This design was run with modified .lib files in place of the original ASAP7 PDK's. Gate delays, capacitances and power were changed (see the excerpt below), so these are not the results of the original ASAP7. The PDK's .lef, .gds and wire RC files are unchanged.

**config.mk**
```make
export PLATFORM = asap7
export DESIGN_NAME = io_port_sched
export DESIGN_NICKNAME = d
export VERILOG_FILES = /design/src/rtl/io_port_sched.sv
export SDC_FILE = /design/constraint.sdc
export NUM_CORES = 1
export LEC_CHECK = 0
export BUFFER_PORTS_ARGS = -buffer_cell BUFx2_ASAP7_75t_R
export CAP_MARGIN = 20
export CORE_MARGIN = 1.5
export CORE_UTILIZATION = 39
export CORNER = TC
export CTS_CLUSTER_DIAMETER = 40
export DETAILED_ROUTE_END_ITERATION = 10
export HOLD_SLACK_MARGIN = 5.0
export PLACE_DENSITY = 0.67
export SLEW_MARGIN = 25
export SYNTH_ARGS = -nofsm -noshare
export SYNTH_HDL_FRONTEND = slang
export SYNTH_SLANG_ARGS = --single-unit
export TC_NLDM_LIB_FILES = /design/modified/asap7sc7p5t_AO_RVT_TT_nldm_211120.lib /design/modified/asap7sc7p5t_INVBUF_RVT_TT_nldm_220122.lib /design/modified/asap7sc7p5t_OA_RVT_TT_nldm_211120.lib /design/modified/asap7sc7p5t_SIMPLE_RVT_TT_nldm_211120.lib /design/modified/asap7sc7p5t_SEQ_RVT_TT_nldm_220123.lib
```
**constraint.sdc**
```tcl
# times in ps, capacitances in fF
create_clock -name CLK -period 660 [get_ports CLK]
set_input_delay 33 -clock CLK [delete_from_list [all_inputs] [get_ports CLK]]
set_output_delay 33 -clock CLK [all_outputs]
set_load 1 [all_outputs]
```
**src/rtl/io_port_sched.sv**
```systemverilog
// Two-requester round-robin scheduler for the bidirectional I/O port.
// Reprograms direction only on change, inserts a turnaround gap, then performs the write or read.
module io_port_sched #(
  parameter int DATA_WIDTH  = 8,
  parameter int TURN_CYCLES = 1
) (
  input  logic                  CLK,
  input  logic                  RST,
  input  logic [1:0]            REQ,
  input  logic [1:0]            WR,
  input  logic [DATA_WIDTH-1:0] WDATA0,
  input  logic [DATA_WIDTH-1:0] WDATA1,
  output logic [1:0]            GNT,
  output logic [1:0]            DONE,
  output logic [DATA_WIDTH-1:0] RDATA,
  output logic                  BUSY,
  output logic                  PDR_EN,
  output logic                  DATA_0,
  output logic [DATA_WIDTH-1:0] DATA,
  output logic                  PORT_EN,
  output logic                  PORT_RD,
  input  logic [DATA_WIDTH-1:0] PORT_READ_DATA
);

  typedef enum logic [2:0] {IDLE, DIR, TURN, XFER, CAPT, FIN} state_t;

  localparam logic [3:0] TURN_INIT = (TURN_CYCLES > 0) ? 4'(TURN_CYCLES - 1) : 4'd0;

  state_t                state, state_nx;
  logic                  id_q, wr_q, cur_dir, rr_last;
  logic [DATA_WIDTH-1:0] data_q;
  logic [3:0]            cnt;

  logic                  win, sel_wr;
  logic [DATA_WIDTH-1:0] sel_data;
  logic [1:0]            gnt_nx, done_nx;
  logic                  busy_nx, pdr_en_nx, data0_nx, port_en_nx, port_rd_nx;
  logic [DATA_WIDTH-1:0] data_nx;

  // On a conflict the requester that did not win last time goes first
  assign win      = (REQ == 2'b11) ? ~rr_last : REQ[1];
  assign sel_wr   = (state == IDLE) ? WR[win] : wr_q;
  assign sel_data = (state == IDLE) ? (win ? WDATA1 : WDATA0) : data_q;

  always_ff @(posedge CLK or negedge RST) begin
    if (!RST) begin
      state   <= IDLE;
      id_q    <= 1'b0;
      wr_q    <= 1'b0;
      data_q  <= '0;
      cur_dir <= 1'b0;
      rr_last <= 1'b1;
      cnt     <= '0;
      GNT     <= '0;
      DONE    <= '0;
      RDATA   <= '0;
      BUSY    <= 1'b0;
      PDR_EN  <= 1'b0;
      DATA_0  <= 1'b0;
      DATA    <= '0;
      PORT_EN <= 1'b0;
      PORT_RD <= 1'b0;
    end else begin
      state <= state_nx;
      if (state == IDLE && REQ != 2'b00) begin
        id_q    <= win;
        wr_q    <= WR[win];
        data_q  <= win ? WDATA1 : WDATA0;
        rr_last <= win;
      end
      if (state == DIR) cur_dir <= wr_q;
      if (state_nx == TURN && state != TURN) cnt <= TURN_INIT;
      else if (state == TURN)                cnt <= cnt - 4'd1;
      if (state == CAPT) RDATA <= PORT_READ_DATA;
      GNT     <= gnt_nx;
      DONE    <= done_nx;
      BUSY    <= busy_nx;
      PDR_EN  <= pdr_en_nx;
      DATA_0  <= data0_nx;
      DATA    <= data_nx;
      PORT_EN <= port_en_nx;
      PORT_RD <= port_rd_nx;
    end
  end

  always_comb begin
    state_nx = state;
    case (state)
      IDLE: if (REQ != 2'b00) state_nx = (WR[win] != cur_dir) ? DIR : XFER;
      DIR:  state_nx = (TURN_CYCLES > 0) ? TURN : XFER;
      TURN: if (cnt == 4'd0) state_nx = XFER;
      XFER: state_nx = wr_q ? FIN : CAPT;
      CAPT: state_nx = FIN;
      FIN:  state_nx = IDLE;
      default: state_nx = IDLE;
    endcase
  end

  // Outputs are computed for the state being entered so they register alongside it
  always_comb begin
    gnt_nx     = '0;
    done_nx    = '0;
    busy_nx    = (state_nx != IDLE);
    pdr_en_nx  = (state_nx == DIR);
    data0_nx   = (state_nx == DIR) && sel_wr;
    port_en_nx = (state_nx == XFER) && sel_wr;
    port_rd_nx = ((state_nx == XFER) && !sel_wr) || (state_nx == CAPT);
    data_nx    = port_en_nx ? sel_data : '0;
    if (state == IDLE && REQ != 2'b00) gnt_nx = {win, ~win};
    if (state_nx == FIN)               done_nx = {id_q, ~id_q};
  end

endmodule

```
**asap7_excerpts/config.mk**
```make
# Some lines of asap7/config.mk
# A value set with ?= is a default, which the design's own settings replace.
export DONT_USE_CELLS          = *x1p*_ASAP7* *xp*_ASAP7*
export DONT_USE_CELLS          += SDF* ICG*
export IO_PLACER_H             ?= M4
export IO_PLACER_V             ?= M5
export PLACE_DENSITY ?= 0.60
export MIN_ROUTING_LAYER       ?= M2
export MIN_CLK_ROUTING_LAYER   ?= M4
export MAX_ROUTING_LAYER       ?= M7
```
**asap7_excerpts/tech.lef**
```lef
# Some lines of asap7/lef/asap7_tech_1x_201209.lef
LAYER M2
  TYPE ROUTING ;
  DIRECTION HORIZONTAL ;
  WIDTH 0.018 ;
  PITCH 0.045 0.036 ;
END M2
LAYER M3
  TYPE ROUTING ;
  DIRECTION VERTICAL ;
  PITCH 0.036 ;
  WIDTH 0.018 ;
END M3
LAYER M4
  TYPE ROUTING ;
  DIRECTION HORIZONTAL ;
  PITCH 0.048 ;
  WIDTH 0.024 ;
END M4
LAYER M5
  TYPE ROUTING ;
  DIRECTION VERTICAL ;
  PITCH 0.048 ;
  WIDTH 0.024 ;
END M5
LAYER M6
  TYPE ROUTING ;
  DIRECTION HORIZONTAL ;
  PITCH 0.064 ;
  WIDTH 0.032 ;
END M6
LAYER M7
  TYPE ROUTING ;
  DIRECTION VERTICAL ;
  PITCH 0.064 ;
  WIDTH 0.032 ;
  TYPE ROUTING ;
  DIRECTION VERTICAL ;
END M7
# Some lines of asap7/lef/asap7sc7p5t_28_R_1x_220121a.lef
SITE asap7sc7p5t
  CLASS CORE ;
  SIZE 0.054 BY 0.270 ;
END asap7sc7p5t
```
**asap7_excerpts/setRC.tcl**
```tcl
# Some lines of asap7/setRC.tcl
# kohm/um and fF/um, for estimates until the routed wires are extracted.
set_layer_rc -layer M2 -resistance 4.62311E-02 -capacitance 1.84542E-01
set_layer_rc -layer M3 -resistance 3.63251E-02 -capacitance 1.53955E-01
set_layer_rc -layer M4 -resistance 2.03083E-02 -capacitance 1.89434E-01
set_layer_rc -layer M5 -resistance 1.93005E-02 -capacitance 1.71593E-01
set_layer_rc -layer M6 -resistance 1.18619E-02 -capacitance 1.76146E-01
set_layer_rc -layer M7 -resistance 1.25311E-02 -capacitance 1.47030E-01
set_wire_rc -signal -resistance 3.23151E-02 -capacitance 1.73323E-01
set_wire_rc -clock -resistance 5.13971E-02 -capacitance 1.44549E-01
```
**asap7_excerpts/modified/cells.lib**
```liberty
/* modified .lib: these are not the original PDK's values */
/* Excerpt of the modified library that the flow read. Cells: for some kinds of gate, the type with
   the most total area after synthesis of run 1. Some cells of the worst setup path after layout of
   run 1 are included. Some of that path's arcs have their delay table, with only the index points
   near the path's slews and loads. Of an arc's conditions, only those that set its delay on the
   path are kept. Further tables are examples, with their first few index points only. Units and
   nominal conditions, the same in each file, are given once. Everything else is left out. */
/* /design/modified/asap7sc7p5t_AO_RVT_TT_nldm_211120.lib (modified) */
library (asap7sc7p5t_AO_RVT_TT_nldm_211120) {
  delay_model : table_lookup;
  capacitive_load_unit (1,ff);
  leakage_power_unit : "1pW";
  time_unit : "1ps";
  voltage_unit : "1V";
  nom_voltage : 0.7;
  lu_table_template (delay_template_7x7_x1) {
    variable_1 : input_net_transition;
    variable_2 : total_output_net_capacitance;
  }
  cell (AO21x1_ASAP7_75t_R) {
    area : 0.08748;
    leakage_power () {
      value : 162.586;
    }
    pin (Y) {
      direction : output;
      function : "(A1 * A2) + (B)";
      max_capacitance : 46.08;
    }
    pin (A1) {
      direction : input;
      capacitance : 0.633868;
      rise_capacitance : 0.633868;
      fall_capacitance : 0.624126;
    }
    pin (A2) {
      direction : input;
      capacitance : 0.649823;
      rise_capacitance : 0.649823;
      fall_capacitance : 0.649355;
    }
    pin (B) {
      direction : input;
      capacitance : 0.65064;
      rise_capacitance : 0.643541;
      fall_capacitance : 0.65064;
    }
  }
  cell (AO31x2_ASAP7_75t_R) {
    area : 0.23328;
    pin (Y) {
      direction : output;
      function : "(A1 * A2 * A3) + (B)";
      max_capacitance : 92.16;
      timing () {
        related_pin : "B";
        timing_sense : positive_unate;
        timing_type : combinational;
        when : "(A1 * A2 * !A3)";
        cell_rise (delay_template_7x7_x1) {
          index_1 ("10, 20");
          index_2 ("1.44, 2.88");
          values ( \
            "15.7963, 18.3318", \
            "17.8925, 20.4529" \
          );
        }
      }
    }
    pin (A1) {
      direction : input;
      capacitance : 1.26262;
      rise_capacitance : 1.24885;
      fall_capacitance : 1.26262;
    }
    pin (A2) {
      direction : input;
      capacitance : 1.17527;
      rise_capacitance : 1.17527;
      fall_capacitance : 1.17305;
    }
    pin (A3) {
      direction : input;
      capacitance : 1.16354;
      rise_capacitance : 1.16354;
      fall_capacitance : 1.1603;
    }
    pin (B) {
      direction : input;
      capacitance : 1.03942;
      rise_capacitance : 1.03942;
      fall_capacitance : 1.03802;
    }
  }
  cell (AOI21x1_ASAP7_75t_R) {
    area : 0.11664;
    pin (Y) {
      direction : output;
      function : "(!A1 * !B) + (!A2 * !B)";
      max_capacitance : 23.04;
      timing () {
        related_pin : "B";
        timing_sense : negative_unate;
        timing_type : combinational;
        when : "(A1 * !A2)";
        cell_rise (delay_template_7x7_x1) {
          index_1 ("40, 80");
          index_2 ("0.72, 1.44");
          values ( \
            "12.2688, 14.9071", \
            "15.9352, 19.4456" \
          );
        }
      }
    }
    pin (A1) {
      direction : input;
      capacitance : 1.26827;
      rise_capacitance : 1.25267;
      fall_capacitance : 1.26827;
    }
    pin (A2) {
      direction : input;
      capacitance : 1.09815;
      rise_capacitance : 1.09815;
      fall_capacitance : 1.09721;
    }
    pin (B) {
      direction : input;
      capacitance : 1.29318;
      rise_capacitance : 1.29318;
      fall_capacitance : 1.29094;
    }
  }
}
/* /design/modified/asap7sc7p5t_INVBUF_RVT_TT_nldm_220122.lib (modified) */
library (asap7sc7p5t_INVBUF_RVT_TT_nldm_211120) {
  lu_table_template (delay_template_7x7_x1) {
    variable_1 : input_net_transition;
    variable_2 : total_output_net_capacitance;
  }
  cell (BUFx6f_ASAP7_75t_R) {
    area : 0.1458;
    leakage_power () {
      value : 667.113;
    }
    pin (Y) {
      direction : output;
      function : "A";
      max_capacitance : 184.32;
      timing () {
        related_pin : "A";
        timing_sense : positive_unate;
        timing_type : combinational;
        cell_rise (delay_template_7x7_x1) {
          index_1 ("5, 10, 20");
          index_2 ("2.88, 5.76, 11.52");
          values ( \
            "14.3951, 16.7682, 20.9356", \
            "16.0915, 18.4597, 22.6331", \
            "19.331, 21.6896, 25.8456" \
          );
        }
      }
    }
    pin (A) {
      direction : input;
      capacitance : 1.14273;
      rise_capacitance : 1.14161;
      fall_capacitance : 1.14273;
    }
  }
  cell (INVx1_ASAP7_75t_R) {
    area : 0.04374;
    leakage_power () {
      value : 85.4352;
    }
    pin (Y) {
      direction : output;
      function : "!A";
      max_capacitance : 46.08;
      timing () {
        related_pin : "A";
        timing_sense : negative_unate;
        timing_type : combinational;
        cell_rise (delay_template_7x7_x1) {
          index_1 ("5, 10");
          index_2 ("0.72, 1.44, 2.88");
          values ( \
            "6.49272, 9.25077, 14.641", \
            "8.1774, 10.9189, 16.2741" \
          );
        }
      }
    }
    pin (A) {
      direction : input;
      capacitance : 0.588932;
      rise_capacitance : 0.588932;
      fall_capacitance : 0.588665;
    }
  }
}
/* /design/modified/asap7sc7p5t_OA_RVT_TT_nldm_211120.lib (modified) */
library (asap7sc7p5t_OA_RVT_TT_nldm_211120) {
  lu_table_template (delay_template_7x7_x1) {
    variable_1 : input_net_transition;
    variable_2 : total_output_net_capacitance;
  }
  power_lut_template (power_template_7x7_x1) {
    variable_1 : input_transition_time;
    variable_2 : total_output_net_capacitance;
  }
  cell (OA21x2_ASAP7_75t_R) {
    area : 0.10206;
    leakage_power () {
      value : 225.834;
    }
    pin (Y) {
      direction : output;
      function : "(A1 * B) + (A2 * B)";
      max_capacitance : 92.16;
      timing () {
        related_pin : "A1";
        timing_sense : positive_unate;
        timing_type : combinational;
        cell_rise (delay_template_7x7_x1) {
          index_1 ("5, 10");
          index_2 ("1.44, 2.88, 5.76");
          values ( \
            "11.3588, 13.3449, 16.7919", \
            "12.1779, 14.1625, 17.6053" \
          );
        }
      }
      internal_power () {
        related_pin : "B";
        when : "(!A1 * A2)";
        rise_power (power_template_7x7_x1) {
          index_1 ("5, 10, 20");
          index_2 ("1.44, 2.88, 5.76");
          values ( \
            "0.217973, 0.228506, 0.239193", \
            "0.213326, 0.223542, 0.234502", \
            "0.208074, 0.212804, 0.224707" \
          );
        }
      }
    }
    pin (A1) {
      direction : input;
      capacitance : 0.615699;
      rise_capacitance : 0.607331;
      fall_capacitance : 0.615699;
    }
    pin (A2) {
      direction : input;
      capacitance : 0.649229;
      rise_capacitance : 0.648156;
      fall_capacitance : 0.649229;
    }
    pin (B) {
      direction : input;
      capacitance : 0.635646;
      rise_capacitance : 0.635646;
      fall_capacitance : 0.627273;
    }
  }
}
/* /design/modified/asap7sc7p5t_SIMPLE_RVT_TT_nldm_211120.lib (modified) */
library (asap7sc7p5t_SIMPLE_RVT_TT_nldm_211120) {
  lu_table_template (delay_template_7x7_x1) {
    variable_1 : input_net_transition;
    variable_2 : total_output_net_capacitance;
  }
  power_lut_template (power_template_7x7_x1) {
    variable_1 : input_transition_time;
    variable_2 : total_output_net_capacitance;
  }
  cell (AND5x2_ASAP7_75t_R) {
    area : 0.2916;
    leakage_power () {
      value : 370.387;
    }
    pin (Y) {
      direction : output;
      function : "(A * B * C * D * E)";
      max_capacitance : 368.64;
      timing () {
        related_pin : "A";
        timing_sense : positive_unate;
        timing_type : combinational;
        cell_rise (delay_template_7x7_x1) {
          index_1 ("5, 10, 20");
          index_2 ("5.76, 11.52, 23.04");
          values ( \
            "28.5684, 37.7593, 54.42", \
            "29.324, 38.5103, 55.1414", \
            "31.1021, 40.2869, 56.9185" \
          );
        }
      }
      internal_power () {
        related_pin : "E";
        rise_power (power_template_7x7_x1) {
          index_1 ("5, 10");
          index_2 ("5.76, 11.52");
          values ( \
            "0.153441, 0.159951", \
            "0.151889, 0.158321" \
          );
        }
      }
    }
    pin (A) {
      direction : input;
      capacitance : 0.897674;
      rise_capacitance : 0.892404;
      fall_capacitance : 0.897674;
    }
    pin (B) {
      direction : input;
      capacitance : 0.854074;
      rise_capacitance : 0.854074;
      fall_capacitance : 0.823348;
    }
    pin (C) {
      direction : input;
      capacitance : 0.880036;
      rise_capacitance : 0.880036;
      fall_capacitance : 0.848718;
    }
    pin (D) {
      direction : input;
      capacitance : 0.852856;
      rise_capacitance : 0.852856;
      fall_capacitance : 0.816012;
    }
    pin (E) {
      direction : input;
      capacitance : 0.841441;
      rise_capacitance : 0.841441;
      fall_capacitance : 0.806038;
    }
  }
  cell (NAND2x1_ASAP7_75t_R) {
    area : 0.08748;
    leakage_power () {
      value : 112.22;
    }
    pin (Y) {
      direction : output;
      function : "(!A) + (!B)";
      max_capacitance : 46.08;
    }
    pin (A) {
      direction : input;
      capacitance : 1.37635;
      rise_capacitance : 1.37635;
      fall_capacitance : 1.32602;
    }
    pin (B) {
      direction : input;
      capacitance : 1.37656;
      rise_capacitance : 1.37449;
      fall_capacitance : 1.37656;
    }
  }
  cell (NAND3x2_ASAP7_75t_R) {
    area : 0.2916;
    pin (Y) {
      direction : output;
      function : "(!A) + (!B) + (!C)";
      max_capacitance : 92.16;
      timing () {
        related_pin : "C";
        timing_sense : negative_unate;
        timing_type : combinational;
        cell_rise (delay_template_7x7_x1) {
          index_1 ("40, 80, 160, 320");
          index_2 ("11.52, 23.04, 46.08, 92.16");
          values ( \
            "38.1611, 56.3023, 92.4995, 165.045", \
            "50.0435, 68.4914, 104.699, 176.97", \
            "69.1463, 92.0611, 128.79, 200.539", \
            "95.9005, 127.346, 175.171, 249.292" \
          );
        }
      }
    }
    pin (A) {
      direction : input;
      capacitance : 3.67494;
      rise_capacitance : 3.66354;
      fall_capacitance : 3.67494;
    }
    pin (B) {
      direction : input;
      capacitance : 3.59227;
      rise_capacitance : 3.59227;
      fall_capacitance : 3.45076;
    }
    pin (C) {
      direction : input;
      capacitance : 3.31469;
      rise_capacitance : 3.31469;
      fall_capacitance : 3.15213;
    }
  }
  cell (NOR2x1_ASAP7_75t_R) {
    area : 0.08748;
    leakage_power () {
      value : 138.686;
    }
    pin (Y) {
      direction : output;
      function : "(!A * !B)";
      max_capacitance : 46.08;
      timing () {
        related_pin : "A";
        timing_sense : negative_unate;
        timing_type : combinational;
        cell_fall (delay_template_7x7_x1) {
          index_1 ("40, 80, 160, 320");
          index_2 ("0.72, 1.44, 2.88");
          values ( \
            "15.2117, 18.4715, 23.5746", \
            "20.5686, 24.7031, 31.7507", \
            "27.8, 33.4727, 43.0621", \
            "38.0699, 45.6717, 58.502" \
          );
        }
      }
    }
    pin (A) {
      direction : input;
      capacitance : 1.38188;
      rise_capacitance : 1.32997;
      fall_capacitance : 1.38188;
    }
    pin (B) {
      direction : input;
      capacitance : 1.40371;
      rise_capacitance : 1.40371;
      fall_capacitance : 1.4003;
    }
  }
  cell (OR3x1_ASAP7_75t_R) {
    area : 0.08748;
    leakage_power () {
      value : 165.961;
    }
    pin (Y) {
      direction : output;
      function : "(A) + (B) + (C)";
      max_capacitance : 46.08;
    }
    pin (A) {
      direction : input;
      capacitance : 0.567849;
      rise_capacitance : 0.567849;
      fall_capacitance : 0.565836;
    }
    pin (B) {
      direction : input;
      capacitance : 0.53094;
      rise_capacitance : 0.520073;
      fall_capacitance : 0.53094;
    }
    pin (C) {
      direction : input;
      capacitance : 0.531214;
      rise_capacitance : 0.519334;
      fall_capacitance : 0.531214;
    }
  }
  cell (OR4x1_ASAP7_75t_R) {
    area : 0.10206;
    pin (Y) {
      direction : output;
      function : "(A) + (B) + (C) + (D)";
      max_capacitance : 46.08;
      timing () {
        related_pin : "C";
        timing_sense : positive_unate;
        timing_type : combinational;
        cell_fall (delay_template_7x7_x1) {
          index_1 ("20, 40, 80");
          index_2 ("11.52, 23.04");
          values ( \
            "53.9136, 79.1886", \
            "56.4911, 81.7393", \
            "61.0493, 86.3275" \
          );
        }
      }
    }
    pin (A) {
      direction : input;
      capacitance : 0.572328;
      rise_capacitance : 0.572328;
      fall_capacitance : 0.568798;
    }
    pin (B) {
      direction : input;
      capacitance : 0.529781;
      rise_capacitance : 0.519431;
      fall_capacitance : 0.529781;
    }
    pin (C) {
      direction : input;
      capacitance : 0.525866;
      rise_capacitance : 0.515548;
      fall_capacitance : 0.525866;
    }
    pin (D) {
      direction : input;
      capacitance : 0.544543;
      rise_capacitance : 0.5326;
      fall_capacitance : 0.544543;
    }
  }
  cell (TIEHIx1_ASAP7_75t_R) {
    area : 0.04374;
    leakage_power () {
      value : 1.49062;
    }
    pin (H) {
      direction : output;
      function : "1";
    }
  }
  cell (XOR2x2_ASAP7_75t_R) {
    area : 0.16038;
    leakage_power () {
      value : 557.557;
    }
    pin (Y) {
      direction : output;
      function : "(A * !B) + (!A * B)";
      max_capacitance : 92.16;
      timing () {
        related_pin : "A";
        timing_sense : positive_unate;
        timing_type : combinational;
        when : "!B";
        cell_rise (delay_template_7x7_x1) {
          index_1 ("5, 10");
          index_2 ("1.44, 2.88, 5.76");
          values ( \
            "16.3501, 19.123, 23.8753", \
            "17.2063, 19.9773, 24.7296" \
          );
        }
      }
    }
    pin (A) {
      direction : input;
      capacitance : 1.14184;
      rise_capacitance : 1.04054;
      fall_capacitance : 1.14184;
    }
    pin (B) {
      direction : input;
      capacitance : 1.20532;
      rise_capacitance : 1.20532;
      fall_capacitance : 1.19578;
    }
  }
}
/* /design/modified/asap7sc7p5t_SEQ_RVT_TT_nldm_220123.lib (modified) */
library (asap7sc7p5t_SEQ_RVT_TT_nldm_220123) {
  lu_table_template (delay_template_7x7) {
    variable_1 : input_net_transition;
    variable_2 : total_output_net_capacitance;
  }
  power_lut_template (passive_power_template_7x1) {
    variable_1 : input_transition_time;
  }
  cell (DFFASRHQNx1_ASAP7_75t_R) {
    area : 0.37908;
    leakage_power () {
      value : 386.664;
    }
    pin (QN) {
      direction : output;
      function : "IQN";
      max_capacitance : 46.08;
      timing () {
        related_pin : "CLK";
        timing_sense : non_unate;
        timing_type : rising_edge;
        cell_fall (delay_template_7x7) {
          index_1 ("20, 40, 80");
          index_2 ("5.76, 11.52");
          values ( \
            "84.0229, 105.212", \
            "89.5812, 110.785", \
            "97.6412, 118.849" \
          );
        }
      }
    }
    pin (CLK) {
      direction : input;
      capacitance : 0.467528;
      rise_capacitance : 0.467528;
      fall_capacitance : 0.465707;
      internal_power () {
        when : "(!D * !RESETN * !SETN * !QN)";
        rise_power (passive_power_template_7x1) {
          index_1 ("5, 10, 20");
          values ( \
            "0.320417, 0.31693, 0.311074" \
          );
        }
      }
    }
    pin (D) {
      direction : input;
      capacitance : 0.567296;
      rise_capacitance : 0.567296;
      fall_capacitance : 0.564343;
    }
    pin (RESETN) {
      direction : input;
      capacitance : 0.747188;
      rise_capacitance : 0.747188;
      fall_capacitance : 0.744697;
    }
    pin (SETN) {
      direction : input;
      capacitance : 1.09024;
      rise_capacitance : 1.08801;
      fall_capacitance : 1.09024;
    }
    ff (IQN,IQNN) {
      clear : "!SETN";
      clocked_on : "CLK";
      next_state : "!D";
      preset : "!RESETN";
    }
  }
}
```
Results with the modified .lib:
# ---- After elaboration in Yosys (flattened, before gate mapping)
# Cells that the tools add are included.
dict set report op_classes {
  n_addsub 1
  n_lt_le_gt_ge 1
  mux 16
  eq_ne 12
  bitwise 3
  n_reduce_logical 12
}
# op n
set ops {}
lappend ops {{$mux W8} 3}
lappend ops {{$pmux W3 S5} 1}
lappend ops {{$eq A3 B2 Y1 const B} 4}
lappend ops {{$eq A3 B3 Y1 const B} 3}
lappend ops {{$mux W4} 2}
lappend ops {{$eq A3 B1 Y1 const B} 2}
lappend ops {{$mux W2} 3}
lappend ops {{$mux W3} 2}
lappend ops {{$logic_and A1 B1 Y1} 5}
lappend ops {{$mux W1} 5}
lappend ops {{$logic_not A4 Y1} 1}
lappend ops {{$reduce_bool A2 Y1} 2}
lappend ops {{$sub A4 B1 Y4 const B} 1}
lappend ops {{$logic_not A3 Y1} 1}
lappend ops {{$ne A3 B2 Y1 const B} 1}
lappend ops {{$not A1 Y1} 3}
lappend ops {{$reduce_bool A3 Y1} 1}
lappend ops {{$eq A2 B2 Y1 const B} 1}
lappend ops {{$lt A1 B2 Y1 const B} 1}
lappend ops {{$logic_not A1 Y1} 1}
lappend ops {{$logic_or A1 B1 Y1} 1}
lappend ops {{$ne A1 B1 Y1} 1}
dict set report totals {
  inputBits 30
  register_bits 44
  word_cells 61
}

# ---- Logic depth before layout (Yosys ltp)
# Gate-level depths: netlist of run 1.
dict set report depth {
  ltp_word 11
  mapped_depth 8
  ltp_nobuf 5
}

# ---- Worst setup path before layout of run 1
# No wires, ideal clock.
dict set report synth_timing {
  path_type {reg-to-reg}
  startpoint {reg state[0]}
  endpoint {reg DATA[0]}
  setup_slack_ps 426.6
  required_ps 641.4
  arrival_time_ps 214.8
  path_stages_with_launch 8
  path_cell_list {DFFASRHQNx1 BUFx6f INVx1 AND4x1 OR4x1 BUFx6f BUFx12f AND5x2}
}
dict set report synth_between {
  elab_chain_len 5
}
# element line_no
set synth_lines {}
lappend synth_lines {{start: declaration} 29} ;# state_t state, state_nx;
lappend synth_lines {{start signal: assignment} 64} ;# state <= state_nx;
lappend synth_lines {{$eq A3 B3 Y1, or another cell as far along} 88} ;# case (state)
lappend synth_lines {{$pmux W3 S5 (*)} 88}
lappend synth_lines {{via state_nx[0]} 29}
lappend synth_lines {{$eq A3 B2 Y1 (*)} 106} ;# port_en_nx = (state_nx == XFER) && sel_wr;
lappend synth_lines {{$logic_and A1 B1 Y1 (*)} 106}
lappend synth_lines {{$mux W8 (*)} 108} ;# data_nx = port_en_nx ? sel_data : '0;
lappend synth_lines {{via data_nx[0]} 38} ;# logic [DATA_WIDTH-1:0] data_nx;
lappend synth_lines {{end signal: assignment} 80} ;# DATA <= data_nx;
lappend synth_lines {{end: declaration} 19} ;# output logic [DATA_WIDTH-1:0] DATA,
# Mark *: on every way through the listed nets, which the timed path passes. The rest lies on a longest branch.
# A chain may end at the register's enable or synchronous reset.

# ---- Worst setup path after layout of run 1
dict set report layout_timing {
  startpoint {reg state[1]}
  endpoint {reg PORT_RD}
}
dict set report layout_between {
  elab_chain_len 5
}
# element line_no
set layout_lines {}
lappend layout_lines {{$eq A3 B3 Y1, or another cell as far along} 88}
lappend layout_lines {{$pmux W3 S5 / $mux W1 (equally long branches)} {88, 42}}
lappend layout_lines {{$eq A3 B2 Y1 / $logic_not A1 Y1 (equally long branches)} 107} ;# port_rd_nx = ((state_nx == XFER) && !sel_wr) || (state_nx == CAPT);
lappend layout_lines {{$logic_and A1 B1 Y1} 107}
lappend layout_lines {{$logic_or A1 B1 Y1 (*)} 107}
lappend layout_lines {{via port_rd_nx} 37} ;# logic busy_nx, pdr_en_nx, data0_nx, port_en_nx, port_rd_nx;
lappend layout_lines {{end signal: assignment} 82} ;# PORT_RD <= port_rd_nx;
lappend layout_lines {{end: declaration} 21} ;# output logic PORT_RD,
# Marks and branches as above.

# ---- Use of the excerpt's cells after synthesis of run 1
# cell_type n area_um2
set synth_cell_usage {}
lappend synth_cell_usage {DFFASRHQNx1 44 16.680}
lappend synth_cell_usage {OA21x2 22 2.245}
lappend synth_cell_usage {AND5x2 7 2.041}
lappend synth_cell_usage {AO21x1 23 2.012}
lappend synth_cell_usage {NAND2x1 23 2.012}
lappend synth_cell_usage {INVx1 33 1.443}
lappend synth_cell_usage {BUFx6f 6 0.875}
lappend synth_cell_usage {OR3x1 5 0.437}
lappend synth_cell_usage {NOR2x1 4 0.350}
lappend synth_cell_usage {NAND3x2 1 0.292}
lappend synth_cell_usage {AO31x2 1 0.233}
lappend synth_cell_usage {AOI21x1 2 0.233}
lappend synth_cell_usage {XOR2x2 1 0.160}
lappend synth_cell_usage {OR4x1 1 0.102}
lappend synth_cell_usage {TIEHIx1 1 0.044}
lappend synth_cell_usage {{types not in the excerpt (16)} 54 5.817}
lappend synth_cell_usage {{all cells} 228 34.977}

# ---- Slew, load and delay along the final worst setup path of run 1
# With extracted wires. A load is pins plus wire; the timer also models wire resistance, so a delay can differ from the table's value at that load.
dict set report layout_launch {
  path_type {reg-to-reg}
  launch_clock_arrival_ps 52.5
}
# cell_type arc edges input_wire_delay_ps in_slew_ps load_fF arc_delay_ps t_out_ps
set layout_arcs {}
lappend layout_arcs {DFFASRHQNx1 {CLK to QN} {rise to fall} 0.0 37.5 10.40 105.2 157.6}
lappend layout_arcs {NAND3x2 {C to Y} {fall to rise} 1.0 89.8 23.58 69.6 228.3}
lappend layout_arcs {NOR2x1 {A to Y} {rise to fall} 4.3 105.8 1.87 29.8 262.4}
lappend layout_arcs {OR4x1 {C to Y} {fall to fall} 0.2 31.4 12.54 56.6 319.2}
lappend layout_arcs {AOI21x1 {B to Y} {fall to rise} 1.6 65.7 1.08 16.2 337.0}
lappend layout_arcs {AO31x2 {B to Y} {rise to rise} 0.0 18.3 0.63 16.1 353.1}
dict set report layout_capture {
  arrival_time_ps 353.2
  required_ps 699.0
  setup_slack_ps 345.8
}

Results with the modified .lib:
==> results of run 1 <==
critical path: stages (launching register included):
cell and delay [ps]:
DFFASRHQNx1 105, NAND3x2 70, NOR2x1 30, OR4x1 57, AOI21x1 16, AO31x2 16
layer usage:
layer,track usage [%],up-vias
M3,9.242,132
M5,1.984,0
M6,0,0
M7,0,-
M4,1.668,31
M2,11.94,1284
M1,-,920
synthesized netlist by cell type (all sizes together), types with 4 or more instances:
master | count | share of area (%)
OA211 | 9 | 3.0
DFFASRHQN | 44 | 48
NAND2 | 23 | 5.8
OR3 | 5 | 1.3
AO21 | 23 | 5.8
INV | 35 | 4.5
OA21 | 22 | 6.4
AND3 | 4 | 1.0
NOR2 | 4 | 1.0
AND4 | 5 | 1.5
AND2 | 12 | 3.0
BUF | 17 | 6.0
AND5 | 8 | 6.2
worst paths after layout:
path | from | endpoint | slack [ps] | depth (start not counted)
max | state[1]$_DFF_PN0_ | PORT_RD$_DFF_PN0_ | 346 | 5
min | PORT_READ_DATA[0] | RDATA[0]$_DFFE_PN0P_ | 11 | 4
max reg2reg | state[1]$_DFF_PN0_ | PORT_RD$_DFF_PN0_ | 346 | 5
min reg2reg | id_q$_DFFE_PN0P_ | DONE[0]$_DFF_PN0_ | 54 | 1
max in group asynchronous | RST | rr_last$_DFFE_PN1P_ | 573 | 1
min in group asynchronous | RST | data_q[1]$_DFFE_PN0P_ | 11 | 1
repair_timing:
action,CTS,global route
hold buffers,17,0
setup buffers,0,0
endpoints found under the hold margin,17,0
gates resized for setup,0,0
layout make-up:
cell class              instances  share of cell area [%]
flip-flops and latches         44                   39.30
multi-input cells             131                   34.42
repair buffers                 71                   12.20
well taps                      68                   4.672
tie cells                      44                   4.535
inverters                      35                   3.676
clock buffers                   5                  0.8588
clock inverters                 2                  0.3435
where the power goes:
part           total (W)  internal (W)  switching, W
Combinational   0.000226      0.000113      0.000113
Clock          0.0000356     0.0000108     0.0000248
Sequential      0.000181      0.000148     0.0000337
per-stage QoR:
| stage | setup slack [ps] | utilization [%] |
|---|---|---|
| final | 345.8 | 48.92 |
| after global routing | 335.8 | 48.92 |
| after CTS | 346.9 | 48.92 |
| after detailed placement | 355.0 | 46.91 |
| after global placement | 361.3 | 46.91 |
| after floorplan | 426.6 | - |
logic make-up after synthesis:
kind of cell    after synthesis  share of synthesized area (%)
other cells                   1                         0.1251
flops                        44                          47.69
compound gates               65                          20.05
buf+inv                      52                          10.42
xor+xnor                      1                         0.4585
simple gates                 65                          21.26
state kept, by name, indices dropped and copies added (netlist names), 2 cells and up:
signal and count:
DATA 8, DONE 2, GNT 2, RDATA 8, cnt 4, data_q 8
state 3
cell usage in the layout, fill, tap and decap left out, types with 2 or more instances in the layout:
cell type    count
NOR2x1           4
INVx3            2
OR3x1            5
AND2x2          12
BUFx2           76
AND4x1           5
TIEHIx1         44
NAND2x1         23
AO21x1          23
AND5x2           7
OAI21x1          2
INVx1           33
OA21x2          22
OA211x2          9
AOI21x1          2
AOI211x1         2
INVx2            2
OR2x2            2
DFFASRHQNx1     44
AND3x1           4
==> flow_metrics.tcl, run 1 <==
set metrics [dict create \
    status "finished clean" \
    path_class "flip-flop to flip-flop" \
    wirelength_um 620 \
    final_layout_size_suffix_gt1_share_pct 40.96 \
    syn_to_final_growth_pct 21.34 \
    clk_pin_slew_ps 39 \
    top_layer "M5" \
    fin_crit_sh_pct 47.60 \
    clk_latency_ps 54 \
    cp-start-kind "flip-flop" \
    cts_inserted_buffers 5 \
    grt_pass1_wl_um 1026 \
    core-area_um2 86.75 \
    ys.warnings.count 1 \
    cts_tree "built" \
    post-dp-hpwl_um 462.9 \
    stdcell_area_um2 42.44 \
    ys.flop_type "DFFASRHQNx1" \
    io_buffers 54 \
    overflow 0 \
    drt-wirelength-per-cell_um 1.550 \
    grt_pass1_vias 2276 \
    finalHoldViolations 0 \
    clockRootBuffer "BUFx2" \
    die_area_um2 155.5 \
    die_w_um 12.47 \
    peakVddDrop_mv 2.667 \
    dpl_cell_area_um2 40.69 \
    crit_fanout 22 \
    synth_seq_cells 44 \
    ys_types 31 \
    yosysSeqAreaShare_pct 47.69 \
    ioPinCount 55 \
    worst_slew_pin_slew_ps 185.0 \
    required_ps 699 \
    powerDensity_mw_per_mm2 10440 \
    finalCriticalPeriod_ps 314.2 \
    hp-class "primary input to flip-flop" \
    place_congestion 0.5493 \
    die_y_um 12.47 \
    wl_m3_um 276 \
    multi_input_area_um2 14.61 \
    maxCapViolCount 0 \
    clockBufferDepth 2 \
    first_iter_violations 78 \
    clkSinkCount 44 \
    timing.hold.ws_ps 10.96 \
    drtAntennaViolNets 0 \
    vias 2367 \
    n_antenna_cell 0 \
    synthArstFlopShare_pct 100.0 \
    leakage_nw 40.68 \
    fin_cells 400 \
    grt_max_degree 45 \
    drc 0 \
    critPathArrivalTime_ps 353 \
    slew_violations 0 \
    num_rows 34 \
    vias_per_cell 5.918 \
    max_freq_mhz 3183 \
    worstSetupEndpointType "flip-flop" \
    regArea_um2 16.68 \
    fill_cells 471 \
    synth_cells 228 \
    m2_length_um 256 \
    syn_area_um2 34.98 \
    setup_tns_ps 0 \
    avgSynthCellArea_um2 0.1534 \
    finalSetupViolations 0 \
    fin_nets 362 \
    rsz0062_at_grt "no" \
    clock_skew_ps 5.742 \
    finalPower_w 0.0004432 \
    wl_m4_um 53 \
    drt_pass1_iterations 2 \
    grtUsageTotal_pct 5.041 \
    max_slew_margin_pct 42.17 \
    start_util_pct 40.32 \
    h-tree-depth 2 \
    place_inst 376 \
]
(Power assumes the default switching activity.)
==> inputs of run 2 (changes only) <==
==> constraint.sdc (replaced) <==
# times in ps, capacitances in fF
create_clock -name CLK -period 300 [get_ports CLK]
set_input_delay 15 -clock CLK [delete_from_list [all_inputs] [get_ports CLK]]
set_output_delay 15 -clock CLK [all_outputs]
set_load 1 [all_outputs]
Results with the modified .lib:
==> flow_metrics.tcl, run 2 (synthesis gave the netlist of run 1 again) <==
set metrics [dict create \
    status "finished clean" \
    worst_slew_pin_slew_ps 120.6 \
    power.internal_w 0.0006399 \
    place_congestion 0.5374 \
    max_freq_mhz 3677 \
    cts_tree "built" \
    grt_max_degree 28 \
    syn_to_final_growth_pct 30.51 \
    path_class "flip-flop to flip-flop" \
    cts-resized-gates 0 \
    final_layout_size_suffix_gt1_share_pct 47.45 \
    core-area_um2 86.75 \
    drt_pass1_iterations 4 \
    r2r_start "state[0]$_DFF_PN0_" \
    worstSetupEndpointType "flip-flop" \
    finalSetupViolations 0 \
    regToRegEndpoint "DATA[7]$_DFF_PN0_" \
    p_sw_w 0.0003856 \
    fill_cells 470 \
    clk_pin_slew_ps 37 \
    ioPinCount 55 \
    top_regs "DATA: 8 flops, RDATA: 8 flops, data_q: 8 flops" \
    dpl_cell_area_um2 41.22 \
    drt-wirelength-per-cell_um 1.558 \
    cts_inserted_buffers 5 \
    vias_per_cell 5.751 \
    overflow 0 \
    drc 0 \
    finalCriticalPeriod_ps 272.0 \
    fin_crit_sh_pct 90.65 \
    clockRootBuffer "BUFx2" \
    rsz0062_at_grt "no" \
    n_antenna_cell 0 \
    h-tree-depth 2 \
    drtAntennaViolNets 0 \
    grt_pass1_vias 2418 \
    required_ps 337 \
    regArea_um2 16.68 \
    final_common_cell "BUFx2" \
    critPathArrivalTime_ps 309 \
    slew_violations 0 \
    io_buffers 54 \
    p_sw_share_pct 37.60 \
    first_iter_violations 95 \
    maxCapViolCount 0 \
    powerDensity_mw_per_mm2 22460 \
    stdcell_area_um2 45.65 \
    wirelength_um 687 \
    multi_input_area_um2 14.61 \
    die_w_um 12.47 \
    clock_skew_ps 4.687 \
    start_util_pct 40.32 \
    finalHoldViolations 0 \
    clockBufferDepth 2 \
    cp-start-kind "flip-flop" \
    die_y_um 12.47 \
    hp-class "primary input to asynchronous set/reset pin" \
    vias 2536 \
    crit_fanout 13 \
    clk_latency_ps 53 \
    combPwrFrac_pct 52.4 \
    num_rows 34 \
    post-dp-hpwl_um 486.3 \
    grtUsageTotal_pct 5.473 \
    leakage_nw 46.15 \
    clkSinkCount 44 \
    sequentialPowerShare_pct 38.2 \
    fin_nets 402 \
    final_cell_mix "BUFx2 (111), DFFASRHQNx1 (44), TIEHIx1 (44), INVx1 (33)" \
    reg2reg_slack_ps 28 \
    die_area_um2 155.5 \
    max_slew_margin_pct 62.32 \
    peakVddDrop_mv 5.688 \
    reg2reg_depth 4 \
    grt_pass1_wl_um 1101 \
    clockPowerShare_pct 9.4 \
    setup_tns_ps 0 \
]
run 2: cell types whose count changed in the layout (fill, tap and decap cells not counted), sizes merged:
cell  before  now
BUF       76  118
INV       37   36
run 2: per-stage QoR:
step	std cells	util [%]	setup slack (ps)	total power, W	hold WS [ps]
after floorplan	271	-	66.60	0.0009102	-11.13
after global placement	382	47.51	39.72	0.0009112	39.43
after detailed placement	382	47.51	35.69	0.0009189	39.75
after CTS	441	52.62	29.52	0.001030	6.857
after global routing	441	52.62	19.86	0.001065	5.980
final	441	52.62	28.04	0.001026	7.236
run 2: repair_timing:
action                                 4_1_cts  5_1_grt
setup buffers                                0        0
endpoints found under the hold margin       58        0
hold buffers                                51        0
run 2: worst max-delay path by stage:
stage	startpoint	end	cells past startpoint
after floorplan	state[0]$_DFF_PN0_	DATA[0]$_DFF_PN0_	7
after global placement	state[2]$_DFF_PN0_	DATA[7]$_DFF_PN0_	5
after detailed placement	state[2]$_DFF_PN0_	DATA[7]$_DFF_PN0_	5
after CTS	state[2]$_DFF_PN0_	DATA[7]$_DFF_PN0_	5
after global routing	state[0]$_DFF_PN0_	DATA[7]$_DFF_PN0_	4
final	state[0]$_DFF_PN0_	DATA[7]$_DFF_PN0_	4
run 2: power groups by stage:
stage	Combinational (W)	Sequential, W	Clock, W
after floorplan	0.000532	0.000378	0
after global placement	0.000513	0.000398	0
after detailed placement	0.000520	0.000399	0
after CTS	0.000540	0.000391	0.0000986
after global routing	0.000564	0.000397	0.000104
final	0.000537	0.000391	0.0000968
run 2: routing by layer:
metal	routed length, µm	vias up	GRT usage [%]	part of all wire [%]
M6	0	0	0	0
M3	327	129	10.92	48
M4	54	34	1.694	7.9
M7	0	-	0	0
M5	37	0	2.225	5.4
M1	-	1001	-	-
M2	268	1372	11.94	39
run 2: critical path, stage by stage (launching register included):
cell,delay (ps)
DFFASRHQNx1,101
BUFx3,35
AND3x1,34
OR4x1,47
AND5x1,36
run 2: area by class of cell:
| class | instances | area share (%) |
|---|---|---|
| flip-flops and latches | 44 | 36.54 |
| multi-input cells | 131 | 32.00 |
| repair buffers | 111 | 17.92 |
| well taps | 68 | 4.344 |
| tie cells | 44 | 4.216 |
| inverters | 35 | 3.417 |
| clock buffers | 7 | 1.405 |
| clock inverters | 1 | 0.1597 |
==> inputs of run 3 (changes only) <==
--- a/config.mk
+++ b/config.mk
@@ -13,7 +13,9 @@
 export CTS_CLUSTER_DIAMETER = 40
 export DETAILED_ROUTE_END_ITERATION = 10
 export HOLD_SLACK_MARGIN = 5.0
+export MAX_ROUTING_LAYER = M5
 export PLACE_DENSITY = 0.67
+export REMOVE_ABC_BUFFERS = 1
 export SLEW_MARGIN = 25
 export SYNTH_ARGS = -nofsm -noshare
 export SYNTH_HDL_FRONTEND = slang
Results with the modified .lib:
==> flow_metrics.tcl, run 3 (synthesis gave the netlist of run 1 again) <==
set metrics [dict create \
    clockPowerShare_pct 7.8 \
    top_layer "M5" \
    die_area_um2 155.5 \
    clk_latency_ps 53 \
    drc 0 \
    worst_slew_pin_slew_ps 112.1 \
    vias 2520 \
    vias_per_cell 5.714 \
    grt_pass1_vias 2447 \
    wirelength_um 691 \
    rsz0062_at_grt "no" \
    regArea_um2 16.68 \
    max_slew_margin_pct 64.97 \
    multi_input_area_um2 14.61 \
    finalPower_w 0.001008 \
    drtAntennaViolNets 0 \
    hp-class "primary input to flip-flop" \
    p_sw_w 0.0003867 \
    slowest_delay_ps 88 \
    finalCriticalPeriod_ps 268.4 \
    max_freq_mhz 3726 \
    leakage_nw 45.78 \
    m2_length_um 270 \
    finalHoldViolations 0 \
    clk_pin_slew_ps 41 \
    worstSetupEndpointType "flip-flop" \
    h-tree-depth 2 \
    clockRootBuffer "BUFx2" \
    final_layout_size_suffix_gt1_share_pct 47.45 \
    final_cell_mix "BUFx2 (111), DFFASRHQNx1 (44), TIEHIx1 (44), INVx1 (33)" \
    place_congestion 0.5596 \
    die_w_um 12.47 \
    critPathArrivalTime_ps 308 \
    post-dp-hpwl_um 478 \
    clockBufferDepth 2 \
    powerDensity_mw_per_mm2 22150 \
    maxCapViolCount 0 \
    start_util_pct 40.32 \
    num_rows 34 \
    clkSinkCount 44 \
    dpl_cell_area_um2 41.22 \
    p_sw_share_pct 38.35 \
    first_iter_violations 46 \
    finalSetupViolations 0 \
    die_y_um 12.47 \
    cts_tree "built" \
    required_ps 340 \
    crit_fanout 13 \
    fin_nets 403 \
    overflow 0 \
    syn_to_final_growth_pct 30.14 \
    slowest_stage "DFFASRHQNx1" \
    fill_cells 496 \
    peakVddDrop_mv 5.857 \
    crit_chain "BUFx3 -> INVx1 -> AND4x1 -> OR4x1 -> AND5x1" \
    final_common_cell "BUFx2" \
    core-area_um2 86.75 \
    grt_max_degree 26 \
    combPwrFrac_pct 53.8 \
    stdcell_area_um2 45.52 \
    status "finished clean" \
    clock_skew_ps 4.960 \
    sequentialPowerShare_pct 38.4 \
    slew_violations 0 \
    ioPinCount 55 \
    power.internal_w 0.0006214 \
    drt-wirelength-per-cell_um 1.567 \
    wl_m3_um 319 \
    fin_crit_sh_pct 89.45 \
    setup_tns_ps 0 \
    io_buffers 54 \
    top_regs "DATA: 8 flops, RDATA: 8 flops, data_q: 8 flops" \
    drt_pass1_iterations 4 \
    grtUsageTotal_pct 7.363 \
    grt_pass1_wl_um 1129 \
    cts_inserted_buffers 5 \
    wl_m4_um 52 \
    cp-start-kind "flip-flop" \
    n_antenna_cell 0 \
    path_class "flip-flop to flip-flop" \
]
==> run 3: cell count changes in the layout (fill, tap and decap cells not counted) <==
cell,delta
INVx3,+1
BUFx10,-1
==> run 3: per-stage QoR <==
step                      utilization [%]  worst slack (ps)  instances  hold WS (ps)
after floorplan                         -             16.86        254        -11.13
after global placement              47.51             40.72        382         39.51
after detailed placement            47.51             36.71        382         40.47
after CTS                           52.47             32.21        441         8.332
after global routing                52.47             20.32        441         7.509
final                               52.47             31.64        441         9.213
==> run 3: worst paths after layout <==
check	start	to	slack, ps	depth (start not counted)
worst max-delay path	state[0]$_DFF_PN0_	DATA[7]$_DFF_PN0_	32	5
worst min-delay path	WDATA1[7]	DATA[7]$_DFF_PN0_	9	5
worst max register to register	state[0]$_DFF_PN0_	DATA[7]$_DFF_PN0_	32	5
worst min register to register	id_q$_DFFE_PN0P_	DONE[0]$_DFF_PN0_	53	1
max in group asynchronous	RST	cnt[1]$_DFFE_PN0P_	226	5
min in group asynchronous	RST	rr_last$_DFFE_PN1P_	11	5
==> run 3: what timing repair did <==
item / 4_1_cts / 5_1_grt
hold buffers: 52 / 0
endpoints found under the hold margin: 53 / 0
gates resized for setup: 0 / 0
setup buffers: 0 / 0
==> run 3: cell type report <==
| cell class | instances | share of cell area [%] |
|---|---|---|
| tie cells | 44 | 4.228 |
| flip-flops and latches | 44 | 36.64 |
| clock inverters | 2 | 0.3203 |
| multi-input cells | 131 | 32.09 |
| well taps | 68 | 4.356 |
| inverters | 35 | 3.427 |
| clock buffers | 5 | 0.8008 |
| repair buffers | 112 | 18.13 |
==> run 3: power by group through the flow <==
stage / Clock [W] / Combinational (W) / Sequential [W]
global placement: 0 / 0.000519 / 0.000394
detailed placement: 0 / 0.000524 / 0.000395
global route: 0.0000843 / 0.000568 / 0.000392
finish: 0.0000784 / 0.000542 / 0.000387
CTS: 0.0000803 / 0.000544 / 0.000387
floorplan: 0 / 0.000400 / 0.000397
==> run 3: worst max-delay path, delay by kind of cell, from the launching register on <==
kind / cells / cell delay [ps]
and+or+nand+nor: 3 / 105
DFF: 1 / 88
buffers and inverters: 2 / 59
==> run 3: per-layer routing <==
metal | vias up | track usage (%)
M1 | 1002 | -
M2 | 1370 | 12.35
M3 | 111 | 11.08
M4 | 37 | 1.537
M5 | 0 | 2.761
M6 | 0 | -
M7 | - | -
